[src/rtl/instr_seq_decode.sv]
// PIC16F Q-cycle sequencer, program counter and instruction decoder.
// Executes IR while the next word is prefetched; taken branches and skips flush that prefetched word.
module instr_seq_decode #(
    parameter int              PC_W      = 13,
    parameter logic [PC_W-1:0] RESET_VEC = '0
) (
    input  logic            clk,
    input  logic            rst,
    output logic [PC_W-1:0] pm_addr,
    input  logic [13:0]     pm_data,
    output logic [1:0]      q_phase,
    output logic [6:0]      rf_addr,
    output logic [3:0]      alu_op,
    output logic            alu_d,
    output logic            alu_d_wr_en,
    output logic            alu_status_wr_en,
    output logic [2:0]      alu_b_in,
    output logic            alu_lit_sel,
    input  logic            alu_bit_test_res,
    input  logic            alu_out_z,
    input  logic [1:0]      pclath_hi,
    input  logic [PC_W-1:0] stack_top,
    output logic            stack_push,
    output logic            stack_pop,
    output logic [PC_W-1:0] stack_push_data
);

    localparam logic [3:0] ALU_ADD    = 4'd0;
    localparam logic [3:0] ALU_SUB    = 4'd1;
    localparam logic [3:0] ALU_AND    = 4'd2;
    localparam logic [3:0] ALU_OR     = 4'd3;
    localparam logic [3:0] ALU_XOR    = 4'd4;
    localparam logic [3:0] ALU_COM    = 4'd5;
    localparam logic [3:0] ALU_DEC    = 4'd6;
    localparam logic [3:0] ALU_INC    = 4'd7;
    localparam logic [3:0] ALU_PASSLF = 4'd8;
    localparam logic [3:0] ALU_PASSW  = 4'd9;
    localparam logic [3:0] ALU_RLF    = 4'd10;
    localparam logic [3:0] ALU_RRF    = 4'd11;
    localparam logic [3:0] ALU_SWAPF  = 4'd12;
    localparam logic [3:0] ALU_ZERO   = 4'd13;
    localparam logic [3:0] ALU_BC     = 4'd14;
    localparam logic [3:0] ALU_BS     = 4'd15;

    typedef enum logic [1:0] {Q1 = 2'd0, Q2 = 2'd1, Q3 = 2'd2, Q4 = 2'd3} q_t;

    q_t              q, q_next;
    logic [PC_W-1:0] pc, pc_next;
    logic [13:0]     ir;
    logic            flush, flush_next;

    logic dec_wr, dec_st_wr, dec_goto, dec_call, dec_ret, dec_skip_z, dec_skip_bit;
    logic active, skip_taken;

    always_ff @(posedge clk) begin
        if (rst) q <= Q1;
        else     q <= q_next;
    end

    always_comb begin
        q_next = Q1;
        case (q)
            Q1:      q_next = Q2;
            Q2:      q_next = Q3;
            Q3:      q_next = Q4;
            default: q_next = Q1;
        endcase
    end

    // Instruction decode: ALU controls plus the control-flow class of IR
    always_comb begin
        alu_op       = ALU_PASSW;
        alu_d        = ir[7];
        alu_lit_sel  = 1'b0;
        dec_wr       = 1'b0;
        dec_st_wr    = 1'b0;
        dec_goto     = 1'b0;
        dec_call     = 1'b0;
        dec_ret      = 1'b0;
        dec_skip_z   = 1'b0;
        dec_skip_bit = 1'b0;
        casez (ir)
            14'b00_0000_0000_1000,
            14'b00_0000_0000_1001: dec_ret = 1'b1;
            14'b00_0000_1???_????: begin alu_op = ALU_PASSW;  alu_d = 1'b1; dec_wr = 1'b1; end
            14'b00_0001_????_????: begin alu_op = ALU_ZERO;   dec_wr = 1'b1; dec_st_wr = 1'b1; end
            14'b00_0010_????_????: begin alu_op = ALU_SUB;    dec_wr = 1'b1; dec_st_wr = 1'b1; end
            14'b00_0011_????_????: begin alu_op = ALU_DEC;    dec_wr = 1'b1; dec_st_wr = 1'b1; end
            14'b00_0100_????_????: begin alu_op = ALU_OR;     dec_wr = 1'b1; dec_st_wr = 1'b1; end
            14'b00_0101_????_????: begin alu_op = ALU_AND;    dec_wr = 1'b1; dec_st_wr = 1'b1; end
            14'b00_0110_????_????: begin alu_op = ALU_XOR;    dec_wr = 1'b1; dec_st_wr = 1'b1; end
            14'b00_0111_????_????: begin alu_op = ALU_ADD;    dec_wr = 1'b1; dec_st_wr = 1'b1; end
            14'b00_1000_????_????: begin alu_op = ALU_PASSLF; dec_wr = 1'b1; dec_st_wr = 1'b1; end
            14'b00_1001_????_????: begin alu_op = ALU_COM;    dec_wr = 1'b1; dec_st_wr = 1'b1; end
            14'b00_1010_????_????: begin alu_op = ALU_INC;    dec_wr = 1'b1; dec_st_wr = 1'b1; end
            14'b00_1011_????_????: begin alu_op = ALU_DEC;    dec_wr = 1'b1; dec_skip_z = 1'b1; end
            14'b00_1100_????_????: begin alu_op = ALU_RRF;    dec_wr = 1'b1; dec_st_wr = 1'b1; end
            14'b00_1101_????_????: begin alu_op = ALU_RLF;    dec_wr = 1'b1; dec_st_wr = 1'b1; end
            14'b00_1110_????_????: begin alu_op = ALU_SWAPF;  dec_wr = 1'b1; end
            14'b00_1111_????_????: begin alu_op = ALU_INC;    dec_wr = 1'b1; dec_skip_z = 1'b1; end
            14'b01_00??_????_????: begin alu_op = ALU_BC; alu_d = 1'b1; dec_wr = 1'b1; end
            14'b01_01??_????_????: begin alu_op = ALU_BS; alu_d = 1'b1; dec_wr = 1'b1; end
            14'b01_10??_????_????: begin alu_op = ALU_BC; alu_d = 1'b1; dec_skip_bit = 1'b1; end
            14'b01_11??_????_????: begin alu_op = ALU_BS; alu_d = 1'b1; dec_skip_bit = 1'b1; end
            14'b10_0???_????_????: dec_call = 1'b1;
            14'b10_1???_????_????: dec_goto = 1'b1;
            14'b11_00??_????_????: begin alu_op = ALU_PASSLF; alu_lit_sel = 1'b1; alu_d = 1'b0; dec_wr = 1'b1; end
            14'b11_01??_????_????: begin
                alu_op = ALU_PASSLF; alu_lit_sel = 1'b1; alu_d = 1'b0; dec_wr = 1'b1; dec_ret = 1'b1;
            end
            14'b11_1000_????_????: begin alu_op = ALU_OR;  alu_lit_sel = 1'b1; alu_d = 1'b0; dec_wr = 1'b1; dec_st_wr = 1'b1; end
            14'b11_1001_????_????: begin alu_op = ALU_AND; alu_lit_sel = 1'b1; alu_d = 1'b0; dec_wr = 1'b1; dec_st_wr = 1'b1; end
            14'b11_1010_????_????: begin alu_op = ALU_XOR; alu_lit_sel = 1'b1; alu_d = 1'b0; dec_wr = 1'b1; dec_st_wr = 1'b1; end
            14'b11_110?_????_????: begin alu_op = ALU_SUB; alu_lit_sel = 1'b1; alu_d = 1'b0; dec_wr = 1'b1; dec_st_wr = 1'b1; end
            14'b11_111?_????_????: begin alu_op = ALU_ADD; alu_lit_sel = 1'b1; alu_d = 1'b0; dec_wr = 1'b1; dec_st_wr = 1'b1; end
            default: ;
        endcase
    end

    // A flushed cycle still advances PC so the fetch stream stays in order
    always_comb begin
        skip_taken = (dec_skip_z & alu_out_z) | (dec_skip_bit & alu_bit_test_res);
        pc_next    = pc + PC_W'(1);
        flush_next = 1'b0;
        if (!flush) begin
            if (dec_goto || dec_call) begin
                pc_next    = PC_W'({pclath_hi, ir[10:0]});
                flush_next = 1'b1;
            end else if (dec_ret) begin
                pc_next    = stack_top;
                flush_next = 1'b1;
            end else if (skip_taken) begin
                flush_next = 1'b1;
            end
        end
    end

    always_ff @(posedge clk) begin
        if (rst) begin
            pc    <= RESET_VEC;
            ir    <= 14'h0000;
            flush <= 1'b1;
        end else if (q == Q4) begin
            ir    <= pm_data;
            pc    <= pc_next;
            flush <= flush_next;
        end
    end

    assign active           = (q == Q4) && !flush && !rst;
    assign alu_d_wr_en      = active & dec_wr;
    assign alu_status_wr_en = active & dec_st_wr;
    assign stack_push       = active & dec_call;
    assign stack_pop        = active & dec_ret;
    assign stack_push_data  = pc;
    assign pm_addr          = pc;
    assign q_phase          = q;
    assign rf_addr          = ir[6:0];
    assign alu_b_in         = ir[9:7];

endmodule

[config.mk]
export PLATFORM = ihp-sg13g2
export DESIGN_NAME = instr_seq_decode
export DESIGN_NICKNAME = d
export VERILOG_FILES = /design/src/rtl/instr_seq_decode.sv
export SDC_FILE = /design/constraint.sdc
export NUM_CORES = 1
export LEC_CHECK = 0
export BUFFER_PORTS_ARGS = -buffer_cell sg13g2_buf_2
export CAP_MARGIN = 10
export CORE_ASPECT_RATIO = 1.1
export CORE_UTILIZATION = 48
export DETAILED_ROUTE_END_ITERATION = 10
export PLACE_DENSITY = 0.8
export RECOVER_POWER = 50
export SKIP_LAST_GASP = 1
export SLEW_MARGIN = 20
export SYNTH_ARGS = -nofsm -noshare
export SYNTH_HDL_FRONTEND = slang
export SYNTH_SLANG_ARGS = --single-unit
export TNS_END_PERCENT = 100
[constraint.sdc]
create_clock -name clk -period 1.1 [get_ports clk]
set_input_delay 0.22 -clock clk [delete_from_list [all_inputs] [get_ports clk]]
set_output_delay 0.22 -clock clk [all_outputs]
set_load 0.01 [all_outputs]
[ihp-sg13g2_excerpts/config.mk]
# Some lines of ihp-sg13g2/config.mk
# The design's config.mk overrides what is set with ?=.
export DONT_USE_CELLS += \
sg13g2_lgcp_1 \
sg13g2_sighold \
sg13g2_slgcp_1 \
sg13g2_dfrbp_2
export MIN_ROUTING_LAYER    ?= Metal2
export MAX_ROUTING_LAYER    ?= Metal5
[ihp-sg13g2_excerpts/tech.lef]
# Some lines of ihp-sg13g2/lef/sg13g2_tech.lef
LAYER Metal1
  TYPE ROUTING ;
  DIRECTION HORIZONTAL ;
  PITCH 0.42 ;
  WIDTH 0.16 ;
END Metal1
LAYER Metal2
  TYPE ROUTING ;
  DIRECTION VERTICAL ;
  PITCH 0.48 ;
  WIDTH 0.20 ;
END Metal2
LAYER Metal3
  TYPE ROUTING ;
  DIRECTION HORIZONTAL ;
  PITCH 0.42 ;
  WIDTH 0.20 ;
END Metal3
LAYER Metal4
  TYPE ROUTING ;
  DIRECTION VERTICAL ;
  PITCH 0.48 ;
  WIDTH 0.20 ;
END Metal4
LAYER Metal5
  TYPE ROUTING ;
  DIRECTION HORIZONTAL ;
  PITCH 0.42 ;
  WIDTH 0.20 ;
END Metal5
# Some lines of ihp-sg13g2/lef/sg13g2_stdcell.lef
SITE CoreSite
  CLASS CORE ;
  SIZE 0.48 BY 3.78 ;
END CoreSite
[ihp-sg13g2_excerpts/setRC.tcl]
# Some lines of ihp-sg13g2/setRC.tcl
# kohm/um and pF/um, for estimates until the routed wires are extracted.
set_layer_rc -layer Metal2 -resistance 2.53519E-03 -capacitance 1.69121E-04
set_layer_rc -layer Metal3 -resistance 1.54329E-03 -capacitance 1.82832E-04
set_layer_rc -layer Metal4 -resistance 6.31424E-04 -capacitance 1.66454E-04
set_layer_rc -layer Metal5 -resistance 6.84051E-04 -capacitance 8.57431E-05
set_wire_rc -signal -resistance 2.07259E-03 -capacitance 1.73072E-04
set_wire_rc -clock -resistance 2.48603E-03 -capacitance 1.44812E-04
[ihp-sg13g2_excerpts/cells.lib]
/* Parts of the Liberty data used for synthesis and timing (excerpt, values as in the source).
   Cells: for some kinds of gate, the type with the most total area after synthesis of run 1. Some
   cells of the worst setup path after layout of run 1 are included. Delay tables are given for some
   arcs of that path. Where several tables fit an arc's edges, the slowest sets its delay; tables
   that set no delay on this path are left out. Everything else is left out. */
/* ihp-sg13g2/lib/sg13g2_stdcell_typ_1p20V_25C.lib */
library (sg13g2_stdcell_typ_1p20V_25C) {
  delay_model : table_lookup;
  capacitive_load_unit (1,pf);
  leakage_power_unit : "1pW";
  time_unit : "1ns";
  voltage_unit : "1V";
  input_threshold_pct_fall : 50;
  input_threshold_pct_rise : 50;
  nom_temperature : 25;
  nom_voltage : 1.2;
  output_threshold_pct_fall : 50;
  output_threshold_pct_rise : 50;
  slew_lower_threshold_pct_fall : 20;
  slew_lower_threshold_pct_rise : 20;
  slew_upper_threshold_pct_fall : 80;
  slew_upper_threshold_pct_rise : 80;
  operating_conditions (sg13g2_stdcell_typ_1p20V_25C) {
    process : 1;
    temperature : 25;
    voltage : 1.2;
  }
  lu_table_template (TIMING_DELAY_7x7ds1) {
    variable_1 : input_net_transition;
    variable_2 : total_output_net_capacitance;
  }
  cell (sg13g2_a21oi_1) {
    area : 9.072;
    cell_leakage_power : 114.477;
    pin (Y) {
      direction : "output";
      function : "!((A1*A2)+B1)";
    }
    pin (A1) {
      direction : "input";
      capacitance : 0.00301392;
      rise_capacitance : 0.00298592;
      fall_capacitance : 0.00304192;
    }
    pin (A2) {
      direction : "input";
      capacitance : 0.00304949;
      rise_capacitance : 0.00309582;
      fall_capacitance : 0.00300316;
    }
    pin (B1) {
      direction : "input";
      capacitance : 0.00287829;
      rise_capacitance : 0.0029488;
      fall_capacitance : 0.00280779;
    }
  }
  cell (sg13g2_buf_1) {
    area : 7.2576;
    cell_leakage_power : 110.317;
    pin (X) {
      direction : "output";
      function : "A";
    }
    pin (A) {
      direction : "input";
      capacitance : 0.00226339;
      rise_capacitance : 0.00229273;
      fall_capacitance : 0.00223405;
    }
  }
  cell (sg13g2_buf_2) {
    area : 9.072;
    pin (X) {
      direction : "output";
      function : "A";
      timing () {
        related_pin : "A";
        timing_sense : positive_unate;
        timing_type : combinational;
        cell_rise (TIMING_DELAY_7x7ds1) {
          index_1 ("0.0186, 0.0966, 0.174, 0.3294, 0.6408, 1.263, 2.5074");
          index_2 ("0.001, 0.0468, 0.078, 0.1296, 0.216, 0.36, 0.6");
          values ( \
            "0.0560683, 0.126202, 0.169967, 0.241918, 0.362315, 0.562233, 0.895548", \
            "0.0935084, 0.164723, 0.20844, 0.280341, 0.400506, 0.601202, 0.934418", \
            "0.117733, 0.190429, 0.234213, 0.306203, 0.42641, 0.626761, 0.960431", \
            "0.152792, 0.229717, 0.272788, 0.344359, 0.46425, 0.664215, 0.997503", \
            "0.200937, 0.287749, 0.330368, 0.401223, 0.520785, 0.719891, 1.05289", \
            "0.26609, 0.368462, 0.411913, 0.48229, 0.601108, 0.800279, 1.13212", \
            "0.354724, 0.48041, 0.528316, 0.600564, 0.719995, 0.917843, 1.24889" \
          );
        }
      }
    }
    pin (A) {
      direction : "input";
      capacitance : 0.00261926;
      rise_capacitance : 0.002663;
      fall_capacitance : 0.00257552;
    }
  }
  cell (sg13g2_dfrbpq_1) {
    area : 48.9888;
    cell_leakage_power : 510.516;
    pin (Q) {
      direction : "output";
      function : "IQ";
    }
    pin (CLK) {
      direction : "input";
      capacitance : 0.00276968;
      rise_capacitance : 0.00296935;
      fall_capacitance : 0.00253673;
    }
    pin (D) {
      direction : "input";
      capacitance : 0.00141962;
      rise_capacitance : 0.00140953;
      fall_capacitance : 0.00142972;
    }
    pin (RESET_B) {
      direction : "input";
      capacitance : 0.00508666;
      rise_capacitance : 0.00509659;
      fall_capacitance : 0.00507838;
    }
    ff (IQ,IQN) {
      clear : "RESET_B'";
      clocked_on : "CLK";
      next_state : "D";
    }
  }
  cell (sg13g2_nand2_1) {
    area : 7.2576;
    cell_leakage_power : 81.2456;
    pin (Y) {
      direction : "output";
      function : "!(A*B)";
    }
    pin (A) {
      direction : "input";
      capacitance : 0.00288593;
      rise_capacitance : 0.00292764;
      fall_capacitance : 0.00284422;
    }
    pin (B) {
      direction : "input";
      capacitance : 0.00297812;
      rise_capacitance : 0.00309603;
      fall_capacitance : 0.0028602;
    }
  }
  cell (sg13g2_nand2b_1) {
    area : 9.072;
    pin (Y) {
      direction : "output";
      function : "!(!A_N*B)";
      timing () {
        related_pin : "B";
        timing_sense : negative_unate;
        timing_type : combinational;
        cell_fall (TIMING_DELAY_7x7ds1) {
          index_1 ("0.0186, 0.0966, 0.174, 0.3294, 0.6408, 1.263, 2.5074");
          index_2 ("0.001, 0.0234, 0.039, 0.0648, 0.108, 0.18, 0.3");
          values ( \
            "0.0378554, 0.132506, 0.196462, 0.302053, 0.478916, 0.773413, 1.26427", \
            "0.0611691, 0.167966, 0.232847, 0.338875, 0.515902, 0.81089, 1.30158", \
            "0.0754259, 0.198831, 0.266945, 0.37446, 0.551809, 0.846785, 1.33795", \
            "0.0940075, 0.24977, 0.326231, 0.441276, 0.622631, 0.918241, 1.40941", \
            "0.118875, 0.329258, 0.423382, 0.556032, 0.754215, 1.0608, 1.55492", \
            "0.15409, 0.447406, 0.570418, 0.737968, 0.97323, 1.31611, 1.83709", \
            "0.205912, 0.609021, 0.783527, 1.00924, 1.31097, 1.72908, 2.32408" \
          );
        }
      }
    }
    pin (A_N) {
      direction : "input";
      capacitance : 0.00224218;
      rise_capacitance : 0.0022721;
      fall_capacitance : 0.00221226;
    }
    pin (B) {
      direction : "input";
      capacitance : 0.00302537;
      rise_capacitance : 0.00314371;
      fall_capacitance : 0.00290704;
    }
  }
  cell (sg13g2_o21ai_1) {
    area : 9.072;
    cell_leakage_power : 126.64;
    pin (Y) {
      direction : "output";
      function : "!((A1+A2)*B1)";
      timing () {
        related_pin : "B1";
        timing_sense : negative_unate;
        timing_type : combinational;
        when : "(!A1 * A2)";
        cell_rise (TIMING_DELAY_7x7ds1) {
          index_1 ("0.0186, 0.0966, 0.174, 0.3294, 0.6408, 1.263, 2.5074");
          index_2 ("0.001, 0.0234, 0.039, 0.0648, 0.108, 0.18, 0.3");
          values ( \
            "0.0262113, 0.103863, 0.156151, 0.242507, 0.386914, 0.627693, 1.0289", \
            "0.049992, 0.147256, 0.200681, 0.287231, 0.43188, 0.672791, 1.0747", \
            "0.0625123, 0.18345, 0.241251, 0.329751, 0.474512, 0.715363, 1.11694", \
            "0.0802571, 0.241576, 0.311932, 0.411152, 0.56194, 0.803997, 1.20556", \
            "0.103777, 0.328262, 0.421662, 0.547293, 0.722422, 0.979961, 1.38616", \
            "0.13537, 0.446501, 0.576663, 0.744918, 0.972709, 1.28196, 1.72688", \
            "0.176977, 0.604649, 0.788552, 1.02673, 1.33513, 1.7471, 2.29607" \
          );
        }
      }
    }
    pin (A1) {
      direction : "input";
      capacitance : 0.00337155;
      rise_capacitance : 0.00346418;
      fall_capacitance : 0.00327892;
    }
    pin (A2) {
      direction : "input";
      capacitance : 0.0033406;
      rise_capacitance : 0.00352754;
      fall_capacitance : 0.00315366;
    }
    pin (B1) {
      direction : "input";
      capacitance : 0.00320963;
      rise_capacitance : 0.00329962;
      fall_capacitance : 0.00311964;
    }
  }
}
Cells and area after synthesis of run 1, for the excerpt's cell types
- instances and area (cell type ; number ; area of all instances (um^2)):
    dfrbpq_1 ; 30 ; 1469.7
    nand2_1 ; 51 ; 370.1
    a21oi_1 ; 32 ; 290.3
    o21ai_1 ; 29 ; 263.1
    buf_1 ; 36 ; 261.3
    nand2b_1 ; 8 ; 72.6
    buf_2 ; 4 ; 36.3
    types not in the excerpt (24) ; 125 ; 1247.9
    total ; 315 ; 4011.2

Slew, load and delay along the final worst setup path of run 1
Extracted parasitics: loads include the wires, and delays are computed at the effective capacitance, not at the whole load.
- path type: register -> output
- launch clock arrival: 0.2211 ns
- arcs (cell type ; timing arc ; transitions ; input wire delay (ns) ; input transition (ns) ; load capacitance (pF) ; cell delay (ns) ; output arrival (ns)):
    dfrbpq_2 ; CLK -> Q ; rise -> rise ; 0.0000 ; 0.0379 ; 0.0445 ; 0.2446 ; 0.4656
    nand2b_1 ; B -> Y ; rise -> fall ; 0.0008 ; 0.1000 ; 0.0164 ; 0.1354 ; 0.6019
    buf_2 ; A -> X ; fall -> fall ; 0.0003 ; 0.1111 ; 0.0157 ; 0.1220 ; 0.7241
    or2_1 ; B -> X ; fall -> fall ; 0.0001 ; 0.0384 ; 0.0078 ; 0.1140 ; 0.8382
    o21ai_1 ; B1 -> Y ; fall -> rise ; 0.0001 ; 0.0408 ; 0.0122 ; 0.0747 ; 0.9131
    nor2b_2 ; B_N -> Y ; rise -> rise ; 0.0001 ; 0.1563 ; 0.0105 ; 0.1642 ; 1.0774
    buf_2 ; A -> X ; rise -> rise ; 0.0002 ; 0.0743 ; 0.0139 ; 0.1028 ; 1.1804
- arrival time: 1.1806 ns
- data required time: 0.8800 ns
- slack: -0.3006 ns

==> results.yml, run 1 <==
finish:
  diodes: 0
  final_area_mm2: 0.00605
  drive_gt1_share_pct: 28.3
  final_cells: 513
  syn2layout_area_growth_pct: 50.8
  nets: 541
clocking:
  cts-buffers-inserted: 9
  clkTransAtPathRegs_ps: 40
  clockRootBuffer: "buf_4"
  clock_latency_ps: 230
  cts_sinks: 30
  cts_tree: "built"
  ctsLongestPathBuffers: 2
  cts_htree_levels: 3
route:
  dr.first_iter.drc_count: 248
  detail_route.wl_per_cell_um: 23.4
  first_pass_iters: 4
  wl_mm: 12.0
  vias_per_cell: 5.79
  num_vias: 2968
  drc: 0
  ant_nets: 0
critical_path:
  r2r_end: "pm_addr[7]$_SDFFE_PP0P_"
  endpoint: "stack_pop"
  timing.rr.start: "ir[10]$_SDFFE_PP0P_"
  crit_arrival_ps: 1180
  critPathCaptureType: "output pin"
  reg2reg_depth: 10
  cp_max_fo: 7
  crit_start: "ir[10]$_SDFFE_PP0P_"
  rrSetupSlack_ps: -250
  path_class: "register to output pin"
  crit_path_start_kind: "register"
  cp.required_ps: 880
placement:
  place.gp.congestion: 0.520
  dpl_worst_slack_ps: -149
  dpl.cell_count: 477
  post_dp_cell_area_mm2: 0.00537
  portBuffers: 80
  hpwl_mm: 8.42
timing:
  relSlewSlack_pct: 92.4
  max_freq_mhz: 714
  rsz0062_at_grt: "true"
  setup_violations: 24
  drv_slew: 0
  setup_ws_ps: -301
  finClkSkew_ps: 11.2
  timing_hold_violations_final: 0
  tns_ps: -4620
  tightest_slew_ps: 191
  fin_crit_sh_pct: 127
  drv_fanout: 0
  min_period_ps: 1400
global_route:
  grt.total_usage_pct: 9.43
  grt_first_pass_wirelength_mm: 17.2
  antenna_found_initial: 0
  grt-busiest-layer: "Metal2"
  metal3_usage_pct: 14.0
  grt_max_degree: 9
  grt-ovfl-total: 0
  use_metal2_pct: 24.4
  grt_pass1_vias: 2757
  gr-usage-metal4_pct: 0.225
die:
  row_count: 24
  fp.coreArea_mm2: 0.00788
  dieArea_mm2: 0.0160
  initial_core_util_pct: 50.9
  taps: 0
  pin_count: 81
  die_height_um: 131
  die_w_um: 122
synth:
  ys_seq_area_share_pct: 36.6
  yosysTopAreaCell: "dfrbpq_1"
  ys_ff_latch: 30
  synth_area_mm2: 0.00401
  syn_area_per_cell_um2: 12.7
  yosys.area.top_type_share_pct: 36.6
  synth_cell_type_count: 31
  synth_top_cells_by_area: "dfrbpq_1 (37%), nand2_1 (9.2%), a21oi_1 (7.2%)"
  syn_inst: 315
  synth_warnings: 1
pwr:
  worst_ir_drop_vdd_mv: 6.43
  p_leak_nw: 161
  powerDensity_mw_per_mm2: 425
run:
  max_cap_viol_count: 0
outcome:
  outcome: "finished, violations left"
  violations: "setup timing"
worst_hold_path:
  hold_class: "primary input to register"
kinds of logic (layout without fill, tap and decap cells):
logic type | count (synthesis) | count (layout) | share of synthesized area [%]
simple gates | 139 | 139 | 30.1
xor+xnor | 6 | 6 | 2.17
flops | 30 | 30 | 36.6
compound gates | 84 | 84 | 20.8
other cells | 1 | 30 | 0.181
buf+inv | 55 | 224 | 10.1
worst max-delay path, cell delays in order (launching register included):
cell and delay [ps]:
dfrbpq_2 240, nand2b_1 140, buf_2 120, or2_1 110
o21ai_1 70, nor2b_2 160, buf_2 100
cell usage after synthesis:
cell      number
tiehi          1
nor2b_2        1
nand4_1        6
buf_1         36
a21o_1         6
buf_2          4
a221oi_1       5
nor2_1        23
nor2_2         1
and3_1         3
or3_1          1
nand2_1       51
nor4_1         1
dfrbpq_1      30
nand2_2        1
and4_1         5
nand2b_1       8
or2_1          4
nor4_2         1
o21ai_1       29
nor3_1         8
xnor2_1        5
nand3_1       16
and2_1         5
buf_4          3
a22oi_1       12
nor3_2         1
xor2_1         1
inv_1         12
nor2b_1        3
a21oi_1       32
power breakdown:
group / switching [W] / internal [W]
logic: 0.000198 / 0.000174
registers: 0.0000144 / 0.00151
clock network: 0.000322 / 0.000356
total: 0.000535 / 0.00204
metrics by stage:
| step | hold slack [ps] | total power (W) | util, % |
|---|---|---|---|
| floorplan | 284 | 0.00169 | - |
| global placement | 322 | 0.00183 | 68.2 |
| detailed placement | 333 | 0.00184 | 68.2 |
| CTS | 151 | 0.00252 | 73.8 |
| global route | 142 | 0.00266 | 76.8 |
| finish | 162 | 0.00257 | 76.8 |
cell usage in the layout, fill, tap and decap left out, types with 2 or more instances in the layout:
cell type,count
a21o_1,6
a21oi_1,25
a21oi_2,7
a221oi_1,5
a22oi_1,12
and2_1,4
and3_1,3
and4_1,5
buf_1,108
buf_2,74
buf_4,13
buf_8,15
dfrbpq_1,19
dfrbpq_2,11
inv_1,11
inv_4,2
nand2_1,45
nand2_2,7
nand2b_1,7
nand3_1,16
nand4_1,6
nor2_1,19
nor2_2,5
nor2b_1,3
nor3_1,3
nor3_2,6
o21ai_1,29
or2_1,4
tiehi,30
xnor2_1,5
registers in the layout, summed over array words and instances, names as in the netlist:
register  cells
ir           14
pm_addr      13
q_phase       2
flush         1
what timing repair did:
action | CTS | global route
hold buffers | 0 | 0
gates resized for setup | 36 | 41
setup buffers | 14 | 8
pin swaps | 17 | 36
endpoints found under the setup margin | 24 | 24
final cells by class:
class / instances / area [µm²]
Multi-Input combinational cell: 229 / 2250
Timing Repair Buffer: 196 / 1830
Fill cell: 345 / 1830
Sequential cell: 30 / 1490
Tie cell: 30 / 218
Clock buffer: 14 / 167
Inverter: 12 / 88.9
Clock inverter: 2 / 10.9
metal layers:
metal / wire (µm) / part of all wire, %
Metal2: 6050 / 50
Metal3: 4570 / 38
Metal4: 1330 / 11
Metal5: 39 / 0.33
worst min path at each step:
stage	start	endpoint	slack, ps	depth (start not counted)
finish	pm_data[3]	ir[3]$_SDFFE_PP0P_	160	3
global route	pm_data[7]	ir[7]$_SDFFE_PP0P_	140	3
CTS	pm_data[3]	ir[3]$_SDFFE_PP0P_	150	3
detailed placement	q_phase[1]$_SDFF_PP0_	q_phase[1]$_SDFF_PP0_	330	2
global placement	ir[0]$_SDFFE_PP0P_	ir[0]$_SDFFE_PP0P_	320	2
floorplan	ir[0]$_SDFFE_PP0P_	ir[0]$_SDFFE_PP0P_	280	2
(Power assumes the default switching activity.)
==> inputs of run 2 (changes only) <==
Settings changed: CORE_UTILIZATION 48 to 45, PLACE_DENSITY 0.8 to 0.75.
==> run 2 against run 1 <==
  * The flow still finishes with violations (setup timing)
  * Sequential share of layout area decreased by 0.32 points
  * Maximum frequency rose by 2.4%
  * Register-to-register slack gained 30 ps
  * Power shrank 0.73%
  * Utilization is 4.2 points lower
  * Hold slack gained 11 ps
  * Non-clock buffer count is 6 higher
  * Critical endpoint unchanged
  * Largest power group unchanged
==> results.yml, run 2 (same netlist as run 1, synthesis figures left out) <==
global_route:
  grt_max_degree: 9
  grt_first_pass_wirelength_mm: 17.5
  antenna_found_initial: 0
  grt.total_usage_pct: 9.33
  grt_pass1_vias: 2799
  grt-ovfl-total: 0
die:
  taps: 0
  die_w_um: 125
  die_height_um: 134
  dieArea_mm2: 0.0168
  pin_count: 81
  row_count: 25
  fp.coreArea_mm2: 0.00848
  initial_core_util_pct: 47.3
finish:
  diodes: 0
  regMostFlops: "ir"
  nets: 547
  drive_gt1_share_pct: 29.9
  final_cells: 519
  regArea_mm2: 0.00150
  mostFrequentLayoutCells: "buf_1 (109), buf_2 (80), nand2_1 (47), tiehi (30), o21ai_1 (29)"
  final_core_util_pct: 72.5
  largest_reg_flops: 14
  multi_input_area_mm2: 0.00226
  syn2layout_area_growth_pct: 53.4
  layout_commonest_cell: "buf_1"
  fillCellCount: 422
placement:
  hpwl_mm: 8.38
  portBuffers: 80
  place.gp.congestion: 0.491
  dpl.cell_count: 474
critical_path:
  path_class: "register to output pin"
  crit_path_start_kind: "register"
  crit_arrival_ps: 1150
  r2r_end: "pm_addr[7]$_SDFFE_PP0P_"
  reg2reg_depth: 9
  timing.rr.start: "ir[10]$_SDFFE_PP0P_"
  critPathCaptureType: "output pin"
  rrSetupSlack_ps: -220
  cp_max_fo: 4
  cp.required_ps: 880
route:
  wl_metal3_mm: 4.78
  ant_nets: 0
  drc: 0
  wl_mm: 12.3
  top_layer: "Metal5"
  first_pass_iters: 4
  wl_metal4_mm: 1.20
  detail_route.wl_per_cell_um: 23.6
  vias_per_cell: 5.77
  num_vias: 2996
  drt-metal2-wl_mm: 6.26
  dr.first_iter.drc_count: 232
run:
  max_cap_viol_count: 0
timing:
  rsz0062_at_grt: "true"
  setup_violations: 24
  drv_fanout: 0
  setup_ws_ps: -267
  min_period_ps: 1370
  tightest_slew_ps: 183
  drv_slew: 0
  max_freq_mhz: 731
  timing_hold_violations_final: 0
  fin_crit_sh_pct: 124
  finClkSkew_ps: 10.3
  relSlewSlack_pct: 92.7
worst_hold_path:
  hold_class: "primary input to register"
  hold_path_end: "ir[11]$_SDFFE_PP0P_"
  worstHoldPathCells: 3
  min_from: "pm_data[11]"
pwr:
  p_leak_nw: 188
  worst_ir_drop_vdd_mv: 5.09
  powerDensity_mw_per_mm2: 415
  totalPowerFinal_w: 0.00255
clocking:
  cts_tree: "built"
  ctsLongestPathBuffers: 2
  clkTransAtPathRegs_ps: 40
  cts_sinks: 30
  clock_latency_ps: 220
  cts-buffers-inserted: 9
  cts_htree_levels: 3
  clockRootBuffer: "buf_4"
outcome:
  violations: "setup timing"
  outcome: "finished, violations left"
run 2: through the flow:
| stage | area, µm² | hold WS (ps) | TNS [ps] | setup slack (ps) |
|---|---|---|---|---|
| 6_report | 6150 | 172 | -4060 | -267 |
| 5_1_grt | 6150 | 158 | -6690 | -396 |
| 4_1_cts | 5950 | 156 | -2970 | -253 |
| 3_5_place_dp | 5350 | 322 | -1320 | -143 |
| 3_3_place_gp | 5350 | 315 | -300 | -69.9 |
| 2_1_floorplan | 4230 | 284 | -49.4 | -34.5 |
run 2: what timing repair did:
item,CTS,global route
setup buffers,23,11
endpoints found under the setup margin,24,24
pin swaps,21,30
hold buffers,0,0
gates resized for setup,53,32
run 2: cell type report:
type	count	share of cell area, %
flip-flops and latches	30	24.3
inverters	12	1.39
multi-input cells	229	36.7
tie cells	30	3.54
repair buffers	202	31.2
clock inverters	2	0.177
clock buffers	14	2.71
run 2: worst max-delay path by stage:
stage | startpoint | end | slack (ps) | depth (start not counted)
3_3_place_gp | ir[13]$_SDFFE_PP0P_ | alu_op[0] | -70 | 9
2_1_floorplan | ir[7]$_SDFFE_PP0P_ | pm_addr[12]$_SDFFE_PP0P_ | -30 | 7
6_report | ir[10]$_SDFFE_PP0P_ | stack_pop | -270 | 6
4_1_cts | ir[8]$_SDFFE_PP0P_ | stack_pop | -250 | 5
5_1_grt | ir[10]$_SDFFE_PP0P_ | stack_pop | -400 | 6
3_5_place_dp | ir[7]$_SDFFE_PP0P_ | pm_addr[7]$_SDFFE_PP0P_ | -140 | 7
run 2: critical path, stage by stage, from the launching register on:
cell and delay, ps:
dfrbpq_2 200, buf_2 90, nor2_2 80, nand3_1 130, o21ai_1 170, nor2b_2 150
buf_2 100
run 2: routing by layer:
| metal | GRT usage (%) | vias up |
|---|---|---|
| Metal2 | 25.6 | 1343 |
| Metal5 | 0 | - |
| Metal1 | - | 1472 |
| Metal4 | 0.403 | 4 |
| Metal3 | 13.0 | 177 |
run 2: where the power goes:
part           internal [W]  switching (W)
combinational      0.000182       0.000204
sequential          0.00151      0.0000157
clock              0.000355       0.000286
